==> config.mk <==
export PLATFORM = ihp-sg13g2
export DESIGN_NAME = fetch_buffer
export DESIGN_NICKNAME = d
export VERILOG_FILES = /design/src/rtl/fetch_buffer.sv
export SDC_FILE = /design/constraint.sdc
export NUM_CORES = 1
export LEC_CHECK = 0
export BUFFER_PORTS_ARGS = -buffer_cell sg13g2_buf_1
export CORE_MARGIN = 20
export CORE_UTILIZATION = 48
export DETAILED_ROUTE_END_ITERATION = 8
export GPL_ROUTABILITY_DRIVEN = 0
export HOLD_SLACK_MARGIN = 0.08
export PLACE_DENSITY = 0.7
export SYNTH_ARGS = -nofsm -noshare
export SYNTH_HDL_FRONTEND = slang
export SYNTH_SLANG_ARGS = --single-unit
==> constraint.sdc <==
create_clock -name clk -period 3.4 [get_ports clk]
set_input_delay 0 -clock clk [delete_from_list [all_inputs] [get_ports clk]]
set_output_delay 0 -clock clk [all_outputs]
set_load 0.05 [all_outputs]
==> src/rtl/fetch_buffer.sv <==
`default_nettype none
// ============================================================================
// Module      : fetch_buffer
// Description : Fetch stage. Owns the program counter, presents it to a
//               combinational instruction memory and captures each returned
//               word, tagged with its address, into a small prefetch FIFO
//               drained by decode over a valid/ready handshake. A redirect
//               flushes the FIFO and restarts fetch at a new, word-aligned
//               target.
// Revision    : 1.0 - initial release
// ============================================================================
module fetch_buffer #(
    parameter int              XLEN     = 32,
    parameter int              DEPTH    = 4,
    parameter logic [XLEN-1:0] RESET_PC = '0
) (
    input  logic                       clk,
    input  logic                       rst_n,
    output logic [XLEN-1:0]            imem_addr,
    input  logic [XLEN-1:0]            imem_instr,
    output logic                       instr_valid,
    input  logic                       instr_ready,
    output logic [XLEN-1:0]            instr,
    output logic [XLEN-1:0]            instr_pc,
    input  logic                       redirect_valid,
    input  logic [XLEN-1:0]            redirect_pc,
    output logic [$clog2(DEPTH):0]     fifo_count
);

    localparam int             AW      = $clog2(DEPTH);
    localparam int             CW      = AW + 1;
    localparam logic [CW-1:0]  C_DEPTH = CW'(DEPTH);
    localparam logic [XLEN-1:0] C_STEP = XLEN'(4);

    // Prefetch storage: one address and one instruction word per entry.
    logic [XLEN-1:0] pc_mem_q    [DEPTH];
    logic [XLEN-1:0] pc_mem_d    [DEPTH];
    logic [XLEN-1:0] instr_mem_q [DEPTH];
    logic [XLEN-1:0] instr_mem_d [DEPTH];

    logic [XLEN-1:0] fetch_pc_q, fetch_pc_d;
    logic [AW-1:0]   wr_ptr_q,   wr_ptr_d;
    logic [AW-1:0]   rd_ptr_q,   rd_ptr_d;
    logic [CW-1:0]   count_q,    count_d;

    logic w_full;
    logic w_pop;
    logic w_push;

    // The two alignment bits of a redirect target are dropped by design.
    logic unused_redirect_lsbs;
    assign unused_redirect_lsbs = ^redirect_pc[1:0];

    // Handshake and occupancy decode; a redirect suppresses both push and pop
    // so the head being accepted during a flush is discarded, not consumed.
    always_comb begin
        w_full = (count_q == C_DEPTH);
        w_pop  = instr_valid & instr_ready & ~redirect_valid;
        w_push = ~redirect_valid & (~w_full | w_pop);
    end

    // Next-state for PC, pointers, occupancy and the storage arrays.
    always_comb begin
        fetch_pc_d  = fetch_pc_q;
        wr_ptr_d    = wr_ptr_q;
        rd_ptr_d    = rd_ptr_q;
        count_d     = count_q;
        pc_mem_d    = pc_mem_q;
        instr_mem_d = instr_mem_q;

        if (redirect_valid) begin
            fetch_pc_d = {redirect_pc[XLEN-1:2], 2'b00};
            wr_ptr_d   = '0;
            rd_ptr_d   = '0;
            count_d    = '0;
        end else begin
            if (w_push) begin
                pc_mem_d[wr_ptr_q]    = fetch_pc_q;
                instr_mem_d[wr_ptr_q] = imem_instr;
                wr_ptr_d              = wr_ptr_q + AW'(1);
                fetch_pc_d            = fetch_pc_q + C_STEP;
            end
            if (w_pop) begin
                rd_ptr_d = rd_ptr_q + AW'(1);
            end
            if (w_push && !w_pop) begin
                count_d = count_q + CW'(1);
            end else if (w_pop && !w_push) begin
                count_d = count_q - CW'(1);
            end
        end
    end

    // Control state with asynchronous reset.
    always_ff @(posedge clk or negedge rst_n) begin
        if (!rst_n) begin
            fetch_pc_q <= RESET_PC;
            wr_ptr_q   <= '0;
            rd_ptr_q   <= '0;
            count_q    <= '0;
        end else begin
            fetch_pc_q <= fetch_pc_d;
            wr_ptr_q   <= wr_ptr_d;
            rd_ptr_q   <= rd_ptr_d;
            count_q    <= count_d;
        end
    end

    // Entry storage needs no reset: contents are only observed when counted.
    always_ff @(posedge clk) begin
        pc_mem_q    <= pc_mem_d;
        instr_mem_q <= instr_mem_d;
    end

    // Outputs come straight from registered state.
    always_comb begin
        imem_addr   = fetch_pc_q;
        instr_valid = (count_q != '0);
        instr       = instr_mem_q[rd_ptr_q];
        instr_pc    = pc_mem_q[rd_ptr_q];
        fifo_count  = count_q;
    end

endmodule
`default_nettype wire
==> ihp-sg13g2_excerpts/config.mk <==
# Excerpt of ihp-sg13g2/config.mk
# The design's config.mk overrides what is set with ?=.
export DONT_USE_CELLS += \
sg13g2_lgcp_1 \
sg13g2_sighold \
sg13g2_slgcp_1 \
sg13g2_dfrbp_2
export IO_PLACER_V ?= Metal2
export IO_PLACER_H ?= Metal3
export CORE_MARGIN ?= 17.5
export PLACE_DENSITY ?= 0.65
export MIN_ROUTING_LAYER    ?= Metal2
export MAX_ROUTING_LAYER    ?= Metal5
==> ihp-sg13g2_excerpts/tech.lef <==
# Excerpt of ihp-sg13g2/lef/sg13g2_tech.lef
LAYER Metal2
  TYPE ROUTING ;
  DIRECTION VERTICAL ;
  PITCH 0.48 ;
  WIDTH 0.20 ;
END Metal2
LAYER Metal3
  TYPE ROUTING ;
  DIRECTION HORIZONTAL ;
  PITCH 0.42 ;
  WIDTH 0.20 ;
END Metal3
LAYER Metal4
  TYPE ROUTING ;
  DIRECTION VERTICAL ;
  PITCH 0.48 ;
  WIDTH 0.20 ;
END Metal4
LAYER Metal5
  TYPE ROUTING ;
  DIRECTION HORIZONTAL ;
  PITCH 0.42 ;
  WIDTH 0.20 ;
END Metal5
# Excerpt of ihp-sg13g2/lef/sg13g2_stdcell.lef
SITE CoreSite
  CLASS CORE ;
  SIZE 0.48 BY 3.78 ;
END CoreSite
==> ihp-sg13g2_excerpts/setRC.tcl <==
# Excerpt of ihp-sg13g2/setRC.tcl
# Resistance in kohm and capacitance in pF, per um of wire. Final timing uses extracted values instead.
set_layer_rc -layer Metal2 -resistance 2.53519E-03 -capacitance 1.69121E-04
set_layer_rc -layer Metal3 -resistance 1.54329E-03 -capacitance 1.82832E-04
set_layer_rc -layer Metal4 -resistance 6.31424E-04 -capacitance 1.66454E-04
set_layer_rc -layer Metal5 -resistance 6.84051E-04 -capacitance 8.57431E-05
set_wire_rc -signal -resistance 2.07259E-03 -capacitance 1.73072E-04
set_wire_rc -clock -resistance 2.48603E-03 -capacitance 1.44812E-04
==> ihp-sg13g2_excerpts/cells.lib <==
/* Excerpt of the cell library that the flow read, with its values unchanged. Cells: for some kinds
   of gate, the type with the most instances after synthesis of the first run. Some cells of the
   worst setup path after synthesis of the first run are included. Delay tables are given for some
   arcs of that path, cut to the rows and columns near its slews and loads. The other tables are
   samples, cut to their first index points. Everything else is left out. */
/* ihp-sg13g2/lib/sg13g2_stdcell_typ_1p20V_25C.lib */
library (sg13g2_stdcell_typ_1p20V_25C) {
  delay_model : table_lookup;
  capacitive_load_unit (1,pf);
  leakage_power_unit : "1pW";
  time_unit : "1ns";
  voltage_unit : "1V";
  nom_temperature : 25;
  nom_voltage : 1.2;
  operating_conditions (sg13g2_stdcell_typ_1p20V_25C) {
    process : 1;
    temperature : 25;
    voltage : 1.2;
  }
  lu_table_template (TIMING_DELAY_7x7ds1) {
    variable_1 : input_net_transition;
    variable_2 : total_output_net_capacitance;
  }
  power_lut_template (passive_POWER_7x1ds1) {
    variable_1 : input_transition_time;
  }
  cell (sg13g2_and4_1) {
    area : 14.5152;
    pin (X) {
      direction : "output";
      function : "(A*B*C*D)";
      max_capacitance : 0.3;
      timing () {
        related_pin : "C";
        timing_sense : positive_unate;
        timing_type : combinational;
        cell_rise (TIMING_DELAY_7x7ds1) {
          index_1 ("0.0186, 0.0966, 0.174");
          index_2 ("0.001, 0.0234");
          values ( \
            "0.135677, 0.218892", \
            "0.163985, 0.247489", \
            "0.185561, 0.270213" \
          );
        }
      }
    }
    pin (A) {
      direction : "input";
      capacitance : 0.00236977;
      rise_capacitance : 0.0023564;
      fall_capacitance : 0.00238314;
    }
    pin (B) {
      direction : "input";
      capacitance : 0.00249579;
      rise_capacitance : 0.00253026;
      fall_capacitance : 0.00246131;
    }
    pin (C) {
      direction : "input";
      capacitance : 0.00249119;
      rise_capacitance : 0.00253497;
      fall_capacitance : 0.00244741;
    }
    pin (D) {
      direction : "input";
      capacitance : 0.00249915;
      rise_capacitance : 0.00255237;
      fall_capacitance : 0.00244592;
    }
  }
  cell (sg13g2_buf_1) {
    area : 7.2576;
    cell_leakage_power : 110.317;
    pin (X) {
      direction : "output";
      function : "A";
      max_capacitance : 0.3;
    }
    pin (A) {
      direction : "input";
      capacitance : 0.00226339;
      rise_capacitance : 0.00229273;
      fall_capacitance : 0.00223405;
    }
  }
  cell (sg13g2_buf_4) {
    area : 14.5152;
    pin (X) {
      direction : "output";
      function : "A";
      max_capacitance : 1.2;
      timing () {
        related_pin : "A";
        timing_sense : positive_unate;
        timing_type : combinational;
        cell_fall (TIMING_DELAY_7x7ds1) {
          index_1 ("0.0186, 0.0966");
          index_2 ("0.001, 0.0936, 0.156");
          values ( \
            "0.0624446, 0.126646, 0.162059", \
            "0.0998451, 0.165055, 0.200625" \
          );
        }
      }
    }
    pin (A) {
      direction : "input";
      capacitance : 0.00370215;
      rise_capacitance : 0.0038592;
      fall_capacitance : 0.00354511;
    }
  }
  cell (sg13g2_dfrbpq_1) {
    area : 48.9888;
    cell_leakage_power : 510.516;
    pin (Q) {
      direction : "output";
      function : "IQ";
      max_capacitance : 0.3;
      timing () {
        related_pin : "CLK";
        timing_sense : non_unate;
        timing_type : rising_edge;
        cell_rise (TIMING_DELAY_7x7ds1) {
          index_1 ("0.0186, 0.0966, 0.174");
          index_2 ("0.039, 0.0648, 0.108, 0.18");
          values ( \
            "0.264872, 0.336742, 0.456284, 0.655461", \
            "0.303134, 0.374646, 0.494267, 0.693571", \
            "0.328671, 0.400172, 0.519756, 0.718981" \
          );
        }
      }
    }
    pin (CLK) {
      direction : "input";
      capacitance : 0.00276968;
      rise_capacitance : 0.00296935;
      fall_capacitance : 0.00253673;
      internal_power () {
        rise_power (passive_POWER_7x1ds1) {
          index_1 ("0.0186, 0.0966, 0.174");
          values ( \
            "0.0110468, 0.0106605, 0.0106869" \
          );
        }
      }
    }
    pin (D) {
      direction : "input";
      capacitance : 0.00141962;
      rise_capacitance : 0.00140953;
      fall_capacitance : 0.00142972;
    }
    pin (RESET_B) {
      direction : "input";
      capacitance : 0.00508666;
      rise_capacitance : 0.00509659;
      fall_capacitance : 0.00507838;
    }
    ff (IQ,IQN) {
      clear : "RESET_B'";
      clocked_on : "CLK";
      next_state : "D";
    }
  }
  cell (sg13g2_mux2_1) {
    area : 18.144;
    cell_leakage_power : 246.339;
    pin (X) {
      direction : "output";
      function : "(!S*A0)+(S*A1)";
      max_capacitance : 0.3;
    }
    pin (A0) {
      direction : "input";
      capacitance : 0.00278055;
      rise_capacitance : 0.00282301;
      fall_capacitance : 0.00273808;
    }
    pin (A1) {
      direction : "input";
      capacitance : 0.00288461;
      rise_capacitance : 0.0029269;
      fall_capacitance : 0.00284232;
    }
    pin (S) {
      direction : "input";
      capacitance : 0.00505031;
      rise_capacitance : 0.00509659;
      fall_capacitance : 0.00500403;
    }
  }
  cell (sg13g2_nand2_1) {
    area : 7.2576;
    cell_leakage_power : 81.2456;
    pin (Y) {
      direction : "output";
      function : "!(A*B)";
      max_capacitance : 0.3;
    }
    pin (A) {
      direction : "input";
      capacitance : 0.00288593;
      rise_capacitance : 0.00292764;
      fall_capacitance : 0.00284422;
    }
    pin (B) {
      direction : "input";
      capacitance : 0.00297812;
      rise_capacitance : 0.00309603;
      fall_capacitance : 0.0028602;
    }
  }
  cell (sg13g2_nand3_1) {
    area : 9.072;
    pin (Y) {
      direction : "output";
      function : "!(A*B*C)";
      max_capacitance : 0.3;
      timing () {
        related_pin : "A";
        timing_sense : negative_unate;
        timing_type : combinational;
        cell_fall (TIMING_DELAY_7x7ds1) {
          index_1 ("0.0186, 0.0966");
          index_2 ("0.001, 0.0234");
          values ( \
            "0.0439296, 0.180243", \
            "0.0694206, 0.217081" \
          );
        }
      }
    }
    pin (A) {
      direction : "input";
      capacitance : 0.00287977;
      rise_capacitance : 0.00291574;
      fall_capacitance : 0.0028438;
    }
    pin (B) {
      direction : "input";
      capacitance : 0.00300949;
      rise_capacitance : 0.00311491;
      fall_capacitance : 0.00290407;
    }
    pin (C) {
      direction : "input";
      capacitance : 0.00297917;
      rise_capacitance : 0.00310025;
      fall_capacitance : 0.00285809;
    }
  }
  cell (sg13g2_o21ai_1) {
    area : 9.072;
    cell_leakage_power : 126.64;
    pin (Y) {
      direction : "output";
      function : "!((A1+A2)*B1)";
      max_capacitance : 0.3;
    }
    pin (A1) {
      direction : "input";
      capacitance : 0.00337155;
      rise_capacitance : 0.00346418;
      fall_capacitance : 0.00327892;
    }
    pin (A2) {
      direction : "input";
      capacitance : 0.0033406;
      rise_capacitance : 0.00352754;
      fall_capacitance : 0.00315366;
    }
    pin (B1) {
      direction : "input";
      capacitance : 0.00320963;
      rise_capacitance : 0.00329962;
      fall_capacitance : 0.00311964;
    }
  }
  cell (sg13g2_or4_2) {
    area : 16.3296;
    pin (X) {
      direction : "output";
      function : "(A+B+C+D)";
      max_capacitance : 0.6;
      timing () {
        related_pin : "D";
        timing_sense : positive_unate;
        timing_type : combinational;
        cell_fall (TIMING_DELAY_7x7ds1) {
          index_1 ("0.0186, 0.0966, 0.174");
          index_2 ("0.001, 0.0468, 0.078");
          values ( \
            "0.18682, 0.292203, 0.337581", \
            "0.212708, 0.317836, 0.363231", \
            "0.239482, 0.344936, 0.39013" \
          );
        }
      }
    }
    pin (A) {
      direction : "input";
      capacitance : 0.00256792;
      rise_capacitance : 0.0025786;
      fall_capacitance : 0.00255723;
    }
    pin (B) {
      direction : "input";
      capacitance : 0.00249513;
      rise_capacitance : 0.00252724;
      fall_capacitance : 0.00246302;
    }
    pin (C) {
      direction : "input";
      capacitance : 0.0024635;
      rise_capacitance : 0.00251222;
      fall_capacitance : 0.00241478;
    }
    pin (D) {
      direction : "input";
      capacitance : 0.00237806;
      rise_capacitance : 0.00248319;
      fall_capacitance : 0.00227294;
    }
  }
}
# --- The excerpt's cells in the synthesized netlist of the first run ---
synth_cells_by_type:
  columns: ["lib_cell", "count", "total_area_um2"]
  rows:
  - ["dfrbpq_1", 285, 13961.8]
  - ["mux2_1", 246, 4463.4]
  - ["nand2_1", 35, 254.0]
  - ["buf_1", 28, 203.2]
  - ["o21ai_1", 26, 235.9]
  - ["buf_4", 24, 348.4]
  - ["nand3_1", 12, 108.9]
  - ["and4_1", 4, 58.1]
  - ["or4_2", 1, 16.3]
  - ["types not in the excerpt (27)", 219, 4468.8]
  - ["all cells", 880, 24118.7]

# --- Cell delays on the worst setup path before layout of the first run ---
# OpenSTA, ideal clock, no wires.
synth_path_start:
  path_type: "reg-to-reg"
  launch_clk_at_ns: 0.0000
synth_path_arcs:
  columns: ["lib_cell", "arc", "edge_in_out", "input_slew_ns", "load_cap_pF", "arc_delay_ns"]
  rows:
  - ["dfrbpq_1", "CLK -> Q", "rise -> rise", 0.0000, 0.0673, 0.3347]
  - ["buf_16", "A -> X", "rise -> rise", 0.2792, 0.0248, 0.1472]
  - ["and4_1", "C -> X", "rise -> rise", 0.0327, 0.0087, 0.1694]
  - ["buf_8", "A -> X", "rise -> rise", 0.0607, 0.0114, 0.0804]
  - ["and3_1", "C -> X", "rise -> rise", 0.0214, 0.0087, 0.1299]
  - ["buf_8", "A -> X", "rise -> rise", 0.0538, 0.0217, 0.0811]
  - ["nand3_1", "A -> Y", "rise -> fall", 0.0259, 0.0036, 0.0619]
  - ["buf_4", "A -> X", "fall -> fall", 0.0570, 0.0203, 0.0944]
  - ["or4_2", "D -> X", "fall -> fall", 0.0316, 0.0028, 0.1954]
  - ["nand3_1", "A -> Y", "fall -> rise", 0.0517, 0.0014, 0.0370]
synth_path_end:
  t_arrival_ns: 1.3314
  required_ns: 3.2796
  slack_ns: 1.9482

==> results.sh, run 1 <==
export IMPL_fin_ws_ps=1430
export IMPL_arrival_ps=1970
export IMPL_start_util_pct=49.2
export IMPL_coreArea_um2=49000
export IMPL_rsz0062_at_grt="false"
export IMPL_status="finished, final reports clean"
export IMPL_clock_sinks=285
export IMPL_crit_chain="buf_1, buf_1, buf_1, mux4_1, buf_1"
export IMPL_max_cap_violations=0
export IMPL_syn2layout_area_growth_pct=22.7
export IMPL_drv_slew=0
export IMPL_ir_worst_vdd_mv=4.67
export IMPL_yosys_warnings=1
export IMPL_tapCellCount=0
export IMPL_clk_pin_slew_worst_paths_ps=30
export IMPL_cts_tree="done"
export IMPL_dp_slack_ps=1490
export IMPL_grt_ovfl_total=0
export IMPL_metal3WireLength_mm=19.0
export IMPL_startpoint_type="flop"
export IMPL_nets=1472
export IMPL_dr_wl_metal4_um=274
export IMPL_fin_area_um2=29600
export IMPL_dieArea_um2=69800
export IMPL_cts_buffer_depth=3
export IMPL_die_w_um=264
export IMPL_viasPerCell=5.66
export IMPL_min_period_ps=1970
export IMPL_hold_viol=0
export IMPL_numCtsBuffers=45
export IMPL_synth_largest_area_cell="dfrbpq_1"
export IMPL_final_layout_size_suffix_gt1_share_pct=4.05
export IMPL_drt_metal2_wl_mm=23.1
export IMPL_synth_comb_area_leader="multiplexers"
export IMPL_dpl_hpwl_mm=31.7
export IMPL_place_area_um2=26500
export IMPL_vias=7968
export IMPL_p_leak_nw=1440
export IMPL_grt_util_all_layers_pct=7.97
export IMPL_slew_headroom_pct=81.0
export IMPL_numPortBuffers=161
export IMPL_num_antenna_cells=0
export IMPL_syn_area_per_cell_um2=27.4
export IMPL_period_share_pct=58.0
export IMPL_drcViolationCount=0
export IMPL_top_layer="Metal4"
export IMPL_clockRootBuffer="buf_8"
export IMPL_antenna_found_initial=0
export IMPL_ys_seq_area_share_pct=57.9
export IMPL_synth_compound_area_share_pct=1.36
export IMPL_worst_pin_slew_ps=475
export IMPL_cpMaxStageDelayCell="buf_1"
export IMPL_drv_fanout=0
export IMPL_die_y_um=264
export IMPL_wl_mm=42.3
export IMPL_ioPinCount=168
export IMPL_hold_path_class="input port to flop"
export IMPL_grt_start_max_net_pins=9
export IMPL_grt_pass1_wl_mm=64.4
export IMPL_drt_iter0_drc=300
export IMPL_fmax_mhz=507
export IMPL_skew_ps=7.39
export IMPL_final_util_pct=60.4
export IMPL_setup_viol=0
export IMPL_syn_inst=880
export IMPL_htreeDepth=3
export IMPL_firstDrtPassIters=4
export IMPL_grt_pass1_vias=8834
export IMPL_rows=58
export IMPL_synth_top_area_share_pct=57.9
export IMPL_syn_cell_area_um2=24100
export IMPL_cp_end_kind="output port"
export IMPL_yosys_area_share_simple_pct=4.71
export IMPL_p_per_area_nw_per_um2=372
export IMPL_finalSetupTns_ps=0
export IMPL_cpPeakStageDelay_ps=320
export IMPL_wl_per_cell_um=30.1
export IMPL_antenna_left=0
export IMPL_crit_path_max_fanout=7
export IMPL_path_common_cell="buf_1"
export IMPL_ys_top_cells_by_area="dfrbpq_1 58%, mux2_1 19%, mux4_1 9.8%"
export IMPL_ys_ff_latch=285
export IMPL_synthXorXnorAreaFrac_pct=1.81
export IMPL_ys_types=36
export IMPL_clk_latency_ps=300
export IMPL_worstPathRequired_ps=3400
export IMPL_worstSetupPathType="flop to output port"
export IMPL_synth_area_mux_share_pct=28.6
-- layout by cell type (no fill, tap or decap), types with 19 or more instances in the layout --
| cell type | n |
|---|---|
| mux2_1 | 246 |
| nand2_1 | 35 |
| xor2_1 | 25 |
| buf_16 | 40 |
| tiehi | 248 |
| nand4_1 | 19 |
| buf_1 | 254 |
| o21ai_1 | 26 |
| dfrbpq_1 | 285 |
| mux4_1 | 62 |
| dlygate4sd3_1 | 67 |
-- worst paths after layout --
kind | slack [ps] | cells after the start | start | to
worst max register to register | 1500 | 6 | imem_addr[11]$_DFFE_PN0P_ | imem_addr[24]$_DFFE_PN0P_
max in group asynchronous | 2300 | 5 | rst_n | imem_addr[11]$_DFFE_PN0P_
min in group asynchronous | 280 | 2 | rst_n | imem_addr[30]$_DFFE_PN0P_
worst min register to register | 310 | 1 | pc_mem_q[4]$_DFFE_PP_ | pc_mem_q[4]$_DFFE_PP_
worst min-delay path | 110 | 3 | redirect_valid | imem_addr[27]$_DFFE_PN0P_
worst max-delay path | 1430 | 5 | rd_ptr_q[0]$_DFFE_PN0P_ | instr[12]
-- Yosys cell counts, drive strengths merged --
| master | n |
|---|---|
| dfrbpq | 285 |
| a22oi | 3 |
| nor3 | 3 |
| mux2 | 250 |
| or2 | 1 |
| a221oi | 2 |
| nand3b | 3 |
| nand4 | 19 |
| and3 | 7 |
| or4 | 2 |
| inv | 1 |
| and4 | 4 |
| a21oi | 2 |
| o21ai | 26 |
| or3 | 1 |
| mux4 | 62 |
| nand2 | 35 |
| nor2b | 10 |
| and2 | 8 |
| nor4 | 4 |
| nor2 | 9 |
| xor2 | 25 |
| dlygate4sd1 | 1 |
| xnor2 | 5 |
| nand2b | 3 |
| tielo | 1 |
| a21o | 1 |
| buf | 94 |
| tiehi | 1 |
| nand3 | 12 |
-- worst max-delay path, delay by kind of cell, from the launching register on --
kind	cells	cell delay [ps]
buffers and inverters	4	1050
flip-flops	1	310
multiplexers	1	310
-- per-layer routing --
metal	track usage, %	vias up
Metal1	-	4302
Metal2	19.4	3616
Metal3	13.0	50
Metal5	0	-
Metal4	0.0871	0
-- power breakdown --
group	switching, mW	internal, mW
Combinational	0.962	0.932
Clock	0.966	1.92
Sequential	0.370	5.87
-- cell type report --
class / count / area (um2)
Fill cell: 2338 / 19400
Multi-Input combinational cell: 497 / 8810
Sequential cell: 285 / 14000
Inverter: 1 / 5.44
Clock buffer: 50 / 2050
Tie cell: 252 / 1830
Timing Repair Buffer: 322 / 2950
-- cells by family (layout without fill, tap and decap cells) --
group | Yosys count | after routing
flops | 285 | 285
mux | 312 | 312
other cells | 2 | 252
xor+xnor | 30 | 30
buf+inv | 96 | 373
simple gates | 121 | 121
compound gates | 34 | 34
-- repair_timing --
action | CTS | global route
setup buffers | 0 | 0
gates resized for setup | 0 | 0
hold buffers | 67 | 0
endpoints found under the hold margin | 163 | 0
-- registers in the layout (all words and copies together) (netlist names) --
name / count
fifo_count: 3
pc_mem_q: 120
wr_ptr_q: 2
imem_addr: 30
rd_ptr_q: 2
instr_mem_q: 128
-- per-stage QoR --
stage               power, mW  hold WS [ps]  std cells
global route             11.4           113       1407
floorplan                7.70          97.0       1130
CTS                      11.1          88.7       1407
detailed placement       8.14           163       1290
global placement         8.09           165       1290
finish                   11.0           112       1407
(Power assumes the default switching activity.)
==> run 2: changes to the inputs <==
--- a/config.mk
+++ b/config.mk
@@ -11,7 +11,7 @@
 export DETAILED_ROUTE_END_ITERATION = 8
 export GPL_ROUTABILITY_DRIVEN = 0
 export HOLD_SLACK_MARGIN = 0.08
-export PLACE_DENSITY = 0.7
+export PLACE_DENSITY = 0.73
 export SYNTH_ARGS = -nofsm -noshare
 export SYNTH_HDL_FRONTEND = slang
 export SYNTH_SLANG_ARGS = --single-unit
==> constraint.sdc (replaced) <==
create_clock -name clk -period 1.77 [get_ports clk]
set_input_delay 0 -clock clk [delete_from_list [all_inputs] [get_ports clk]]
set_output_delay 0 -clock clk [all_outputs]
set_load 0.05 [all_outputs]
==> results.sh, run 2 (synthesized netlist as in run 1, its figures left out) <==
export IMPL_p_per_area_nw_per_um2=711
export IMPL_top_layer="Metal4"
export IMPL_min_from="redirect_pc[19]"
export IMPL_fmax_mhz=622
export IMPL_layout_common_cells="285 x dfrbpq_1, 248 x tiehi, 246 x mux2_1, 226 x buf_1, 68 x dlygate4sd3_1"
export IMPL_total_power_mw=21.5
export IMPL_drcViolationCount=0
export IMPL_grt_ovfl_total=0
export IMPL_vias=8207
export IMPL_antenna_found_initial=0
export IMPL_wl_mm=42.3
export IMPL_ir_worst_vdd_mv=14.8
export IMPL_syn2layout_area_growth_pct=25.5
export IMPL_reg2regPathDepth=7
export IMPL_clk_pin_slew_worst_paths_ps=30
export IMPL_final_layout_size_suffix_gt1_share_pct=7.42
export IMPL_drt_iter0_drc=348
export IMPL_startpoint_type="flop"
export IMPL_cp_end_kind="flop"
export IMPL_holdPathEnd="imem_addr[19]$_DFFE_PN0P_"
export IMPL_clk_latency_ps=310
export IMPL_metal3WireLength_mm=19.2
export IMPL_grt_start_max_net_pins=9
export IMPL_numCtsBuffers=45
export IMPL_firstDrtPassIters=4
export IMPL_finalSetupTns_ps=0
export IMPL_holdPathStages=4
export IMPL_ioPinCount=168
export IMPL_drt_metal2_wl_mm=22.3
export IMPL_worst_pin_slew_ps=368
export IMPL_htreeDepth=3
export IMPL_fin_area_um2=30300
export IMPL_reg2reg_from="imem_addr[3]$_DFFE_PN0P_"
export IMPL_rsz0062_at_grt="false"
export IMPL_min_period_ps=1610
export IMPL_coreArea_um2=49000
export IMPL_clockRootBuffer="buf_8"
export IMPL_dieArea_um2=69800
export IMPL_grt_pass1_vias=9007
export IMPL_dpl_hpwl_mm=31.6
export IMPL_clock_sinks=285
export IMPL_crit_path_max_fanout=8
export IMPL_grt_util_all_layers_pct=7.96
export IMPL_largest_reg_flops=128
export IMPL_max_cap_violations=0
export IMPL_rows=58
export IMPL_tapCellCount=0
export IMPL_hold_viol=0
export IMPL_ff2ff_setup_slack_ps=160
export IMPL_grt_pass1_wl_mm=65.1
export IMPL_num_antenna_cells=0
export IMPL_wl_per_cell_um=29.6
export IMPL_worstPathRequired_ps=1950
export IMPL_setup_viol=0
export IMPL_slew_headroom_pct=85.3
export IMPL_antenna_left=0
export IMPL_die_w_um=264
export IMPL_top_register="instr_mem_q"
export IMPL_arrival_ps=1790
export IMPL_nets=1494
export IMPL_drv_fanout=0
export IMPL_period_share_pct=90.8
export IMPL_die_y_um=264
export IMPL_start_util_pct=49.2
export IMPL_rr_endpoint="imem_addr[27]$_DFFE_PN0P_"
export IMPL_hold_path_class="input port to flop"
export IMPL_skew_ps=6.23
export IMPL_place_area_um2=27100
export IMPL_final_util_pct=61.7
export IMPL_critical_path_startpoint="imem_addr[3]$_DFFE_PN0P_"
export IMPL_status="finished, final reports clean"
export IMPL_numPortBuffers=161
export IMPL_holdWs_ps=231
export IMPL_cts_buffer_depth=3
export IMPL_worstSetupPathType="flop to flop"
export IMPL_viasPerCell=5.74
export IMPL_dr_wl_metal4_um=835
export IMPL_cts_tree="done"
export IMPL_cts_setup_buffers=0
export IMPL_mostFrequentLayoutCell="dfrbpq_1"
export IMPL_p_leak_nw=1420
export IMPL_drv_slew=0
-- run 2: how the worst max path moves through the flow --
stage,to,slack (ps)
after detailed placement,instr_mem_q[125]$_DFFE_PP_,280
after global routing,imem_addr[27]$_DFFE_PN0P_,20
final,imem_addr[27]$_DFFE_PN0P_,160
after global placement,imem_addr[28]$_DFFE_PN0P_,320
after floorplan,imem_addr[28]$_DFFE_PN0P_,320
after CTS,imem_addr[27]$_DFFE_PN0P_,170
-- run 2: layer usage --
metal   vias to the layer above  GRT usage (%)
Metal1                     4341              -
Metal2                     3768           19.4
Metal3                       98           13.0
Metal4                        0         0.0871
Metal5                        -              0
-- run 2: critical path, cell delays in order, from the launching register on --
cell and delay, ps:
dfrbpq_1 180, buf_1 180, and2_1 180, nand3_1 130, nor4_1 230, xnor2_1 150
o21ai_1 70, dlygate4sd3_1 380
-- run 2: repair_timing --
item | in CTS | in global routing
hold buffers | 68 | 0
endpoints found under the hold margin | 168 | 0
resized for setup | 0 | 0
-- run 2: per-stage QoR --
step / worst slack, ps / cells
after CTS: 170 / 1429
after global placement: 316 / 1311
after detailed placement: 277 / 1311
after global routing: 20.1 / 1429
after floorplan: 318 / 1130
final: 162 / 1429
-- run 2: power by group --
part | internal (mW) | switching, mW
logic | 2.08 | 1.91
registers | 11.3 | 0.710
clock network | 3.68 | 1.87
total | 17.0 | 4.49
-- run 2: area by class of cell --
type                            instances  area (um2)
Inverter                                1        5.44
Timing Repair Buffer                  344        3620
Fill cell                            2252       18800
Multi-Input combinational cell        497        8810
Tie cell                              252        1830
Clock buffer                           50        2050
Sequential cell                       285       14000
==> run 3: changes to the inputs <==
--- a/config.mk
+++ b/config.mk
@@ -6,7 +6,6 @@
 export NUM_CORES = 1
 export LEC_CHECK = 0
 export BUFFER_PORTS_ARGS = -buffer_cell sg13g2_buf_1
-export CORE_MARGIN = 20
 export CORE_UTILIZATION = 48
 export DETAILED_ROUTE_END_ITERATION = 8
 export GPL_ROUTABILITY_DRIVEN = 0
==> results.sh, run 3 (synthesized netlist as in run 1, its figures left out) <==
export IMPL_layout_common_cells="285 x dfrbpq_1, 248 x tiehi, 246 x mux2_1, 238 x buf_1, 65 x dlygate4sd3_1"
export IMPL_worstPathRequired_ps=1950
export IMPL_clk_latency_ps=300
export IMPL_max_cap_violations=0
export IMPL_largest_reg_flops=128
export IMPL_die_w_um=259
export IMPL_clockRootBuffer="buf_8"
export IMPL_wl_mm=42.4
export IMPL_ir_worst_vdd_mv=8.39
export IMPL_reg2regPathDepth=7
export IMPL_start_util_pct=49.2
export IMPL_mostFrequentLayoutCell="dfrbpq_1"
export IMPL_fmax_mhz=670
export IMPL_worst_pin_slew_ps=377
export IMPL_wl_per_cell_um=29.8
export IMPL_total_power_mw=21.3
export IMPL_rr_endpoint="instr_mem_q[126]$_DFFE_PP_"
export IMPL_rows=58
export IMPL_status="finished, final reports clean"
export IMPL_top_register="instr_mem_q"
export IMPL_ioPinCount=168
export IMPL_ff2ff_setup_slack_ps=280
export IMPL_fin_area_um2=29900
export IMPL_grt_ovfl_total=0
export IMPL_cts_tree="done"
export IMPL_worstSetupPathType="flop to flop"
export IMPL_drt_iter0_drc=310
export IMPL_dpl_hpwl_mm=31.7
export IMPL_crit_path_max_fanout=7
export IMPL_min_period_ps=1490
export IMPL_numPortBuffers=161
export IMPL_die_y_um=259
export IMPL_final_util_pct=61.0
export IMPL_grt_start_max_net_pins=9
export IMPL_hold_path_class="input port to flop"
export IMPL_cpPeakStageDelay_ps=230
export IMPL_holdPathEnd="imem_addr[20]$_DFFE_PN0P_"
export IMPL_grt_pass1_wl_mm=65.7
export IMPL_cts_buffer_depth=3
export IMPL_firstDrtPassIters=4
export IMPL_startpoint_type="flop"
export IMPL_place_area_um2=26800
export IMPL_coreArea_um2=49000
export IMPL_viasPerCell=5.61
export IMPL_final_layout_size_suffix_gt1_share_pct=6.33
export IMPL_dieArea_um2=67200
export IMPL_drcViolationCount=0
export IMPL_fin_cells=1422
export IMPL_p_leak_nw=1430
export IMPL_reg2reg_from="fifo_count[1]$_DFFE_PN0P_"
export IMPL_crit_chain="or2_1, nor2_1, nor3_1, nor2b_1, buf_2, buf_1, mux2_1"
export IMPL_numPlacedInstances=1307
export IMPL_grt_pass1_vias=9101
export IMPL_finalSetupTns_ps=0
export IMPL_slew_headroom_pct=85.0
export IMPL_dr_wl_metal4_um=431
export IMPL_skew_ps=9.09
export IMPL_drv_slew=0
export IMPL_hold_viol=0
export IMPL_num_antenna_cells=0
export IMPL_tapCellCount=0
export IMPL_numCtsBuffers=45
export IMPL_min_from="redirect_pc[20]"
export IMPL_arrival_ps=1670
export IMPL_p_per_area_nw_per_um2=712
export IMPL_rsz0062_at_grt="false"
export IMPL_clock_sinks=285
export IMPL_drt_metal2_wl_mm=23.4
export IMPL_cp_end_kind="flop"
export IMPL_htreeDepth=3
export IMPL_cp_top_family="simple AND/OR/NAND/NOR gates"
export IMPL_nets=1487
export IMPL_cpMaxStageDelayCell="dfrbpq_1"
export IMPL_period_share_pct=84.3
export IMPL_antenna_left=0
export IMPL_setup_viol=0
export IMPL_holdPathStages=4
export IMPL_antenna_found_initial=0
export IMPL_drv_fanout=0
export IMPL_cp_num_buf_inv=2
export IMPL_syn2layout_area_growth_pct=24.0
export IMPL_clk_pin_slew_worst_paths_ps=20
export IMPL_grt_util_all_layers_pct=8.37
export IMPL_vias=7977
export IMPL_cts_resized=0
export IMPL_metal3WireLength_mm=18.6
## run 3: worst register-to-register path: stages, from the launching register on
cell and delay (ps):
dfrbpq_1 230, or2_1 140, nor2_1 80, nor3_1 130, nor2b_1 200, buf_2 180, buf_1 210, mux2_1 210
## run 3: power by group
part	switching [mW]	internal (mW)
logic	1.87	1.89
registers	0.723	11.3
clock network	1.86	3.68
total	4.45	16.9
## run 3: worst max-delay path by stage
stage | from | end | slack [ps] | cells past startpoint
final | fifo_count[1]$_DFFE_PN0P_ | instr_mem_q[126]$_DFFE_PP_ | 280 | 7
after global routing | fifo_count[1]$_DFFE_PN0P_ | instr_mem_q[126]$_DFFE_PP_ | 100 | 7
after CTS | rd_ptr_q[1]$_DFFE_PN0P_ | instr[13] | 200 | 4
after detailed placement | fifo_count[1]$_DFFE_PN0P_ | instr_mem_q[126]$_DFFE_PP_ | 260 | 7
after global placement | fifo_count[1]$_DFFE_PN0P_ | instr_mem_q[124]$_DFFE_PP_ | 270 | 7
after floorplan | imem_addr[12]$_DFFE_PN0P_ | imem_addr[28]$_DFFE_PN0P_ | 320 | 9
## run 3: routing by layer
layer	up-vias	track usage (%)	part of all wire (%)
Metal3	60	13.5	44
Metal1	4322	-	-
Metal2	3593	20.5	55
Metal4	2	0.148	1.0
Metal5	-	0	0.090
## run 3: cell type report
| cell class | instances | area, um2 |
|---|---|---|
| tie cells | 252 | 1830 |
| flip-flops and latches | 285 | 14000 |
| fillers | 2311 | 19100 |
| repair buffers | 337 | 3260 |
| clock buffers | 50 | 2050 |
| inverters | 1 | 5.44 |
| multi-input cells | 497 | 8810 |
## run 3: what timing repair did
item / 4_1_cts / 5_1_grt
setup buffers: 0 / 0
endpoints found under the hold margin: 168 / 0
hold buffers: 65 / 0
## run 3: per-stage QoR
stage	hold WS, ps	setup slack (ps)
2_1_floorplan	97.0	318
3_3_place_gp	163	266
3_5_place_dp	161	257
4_1_cts	197	198
5_1_grt	197	99.2
6_report	225	278
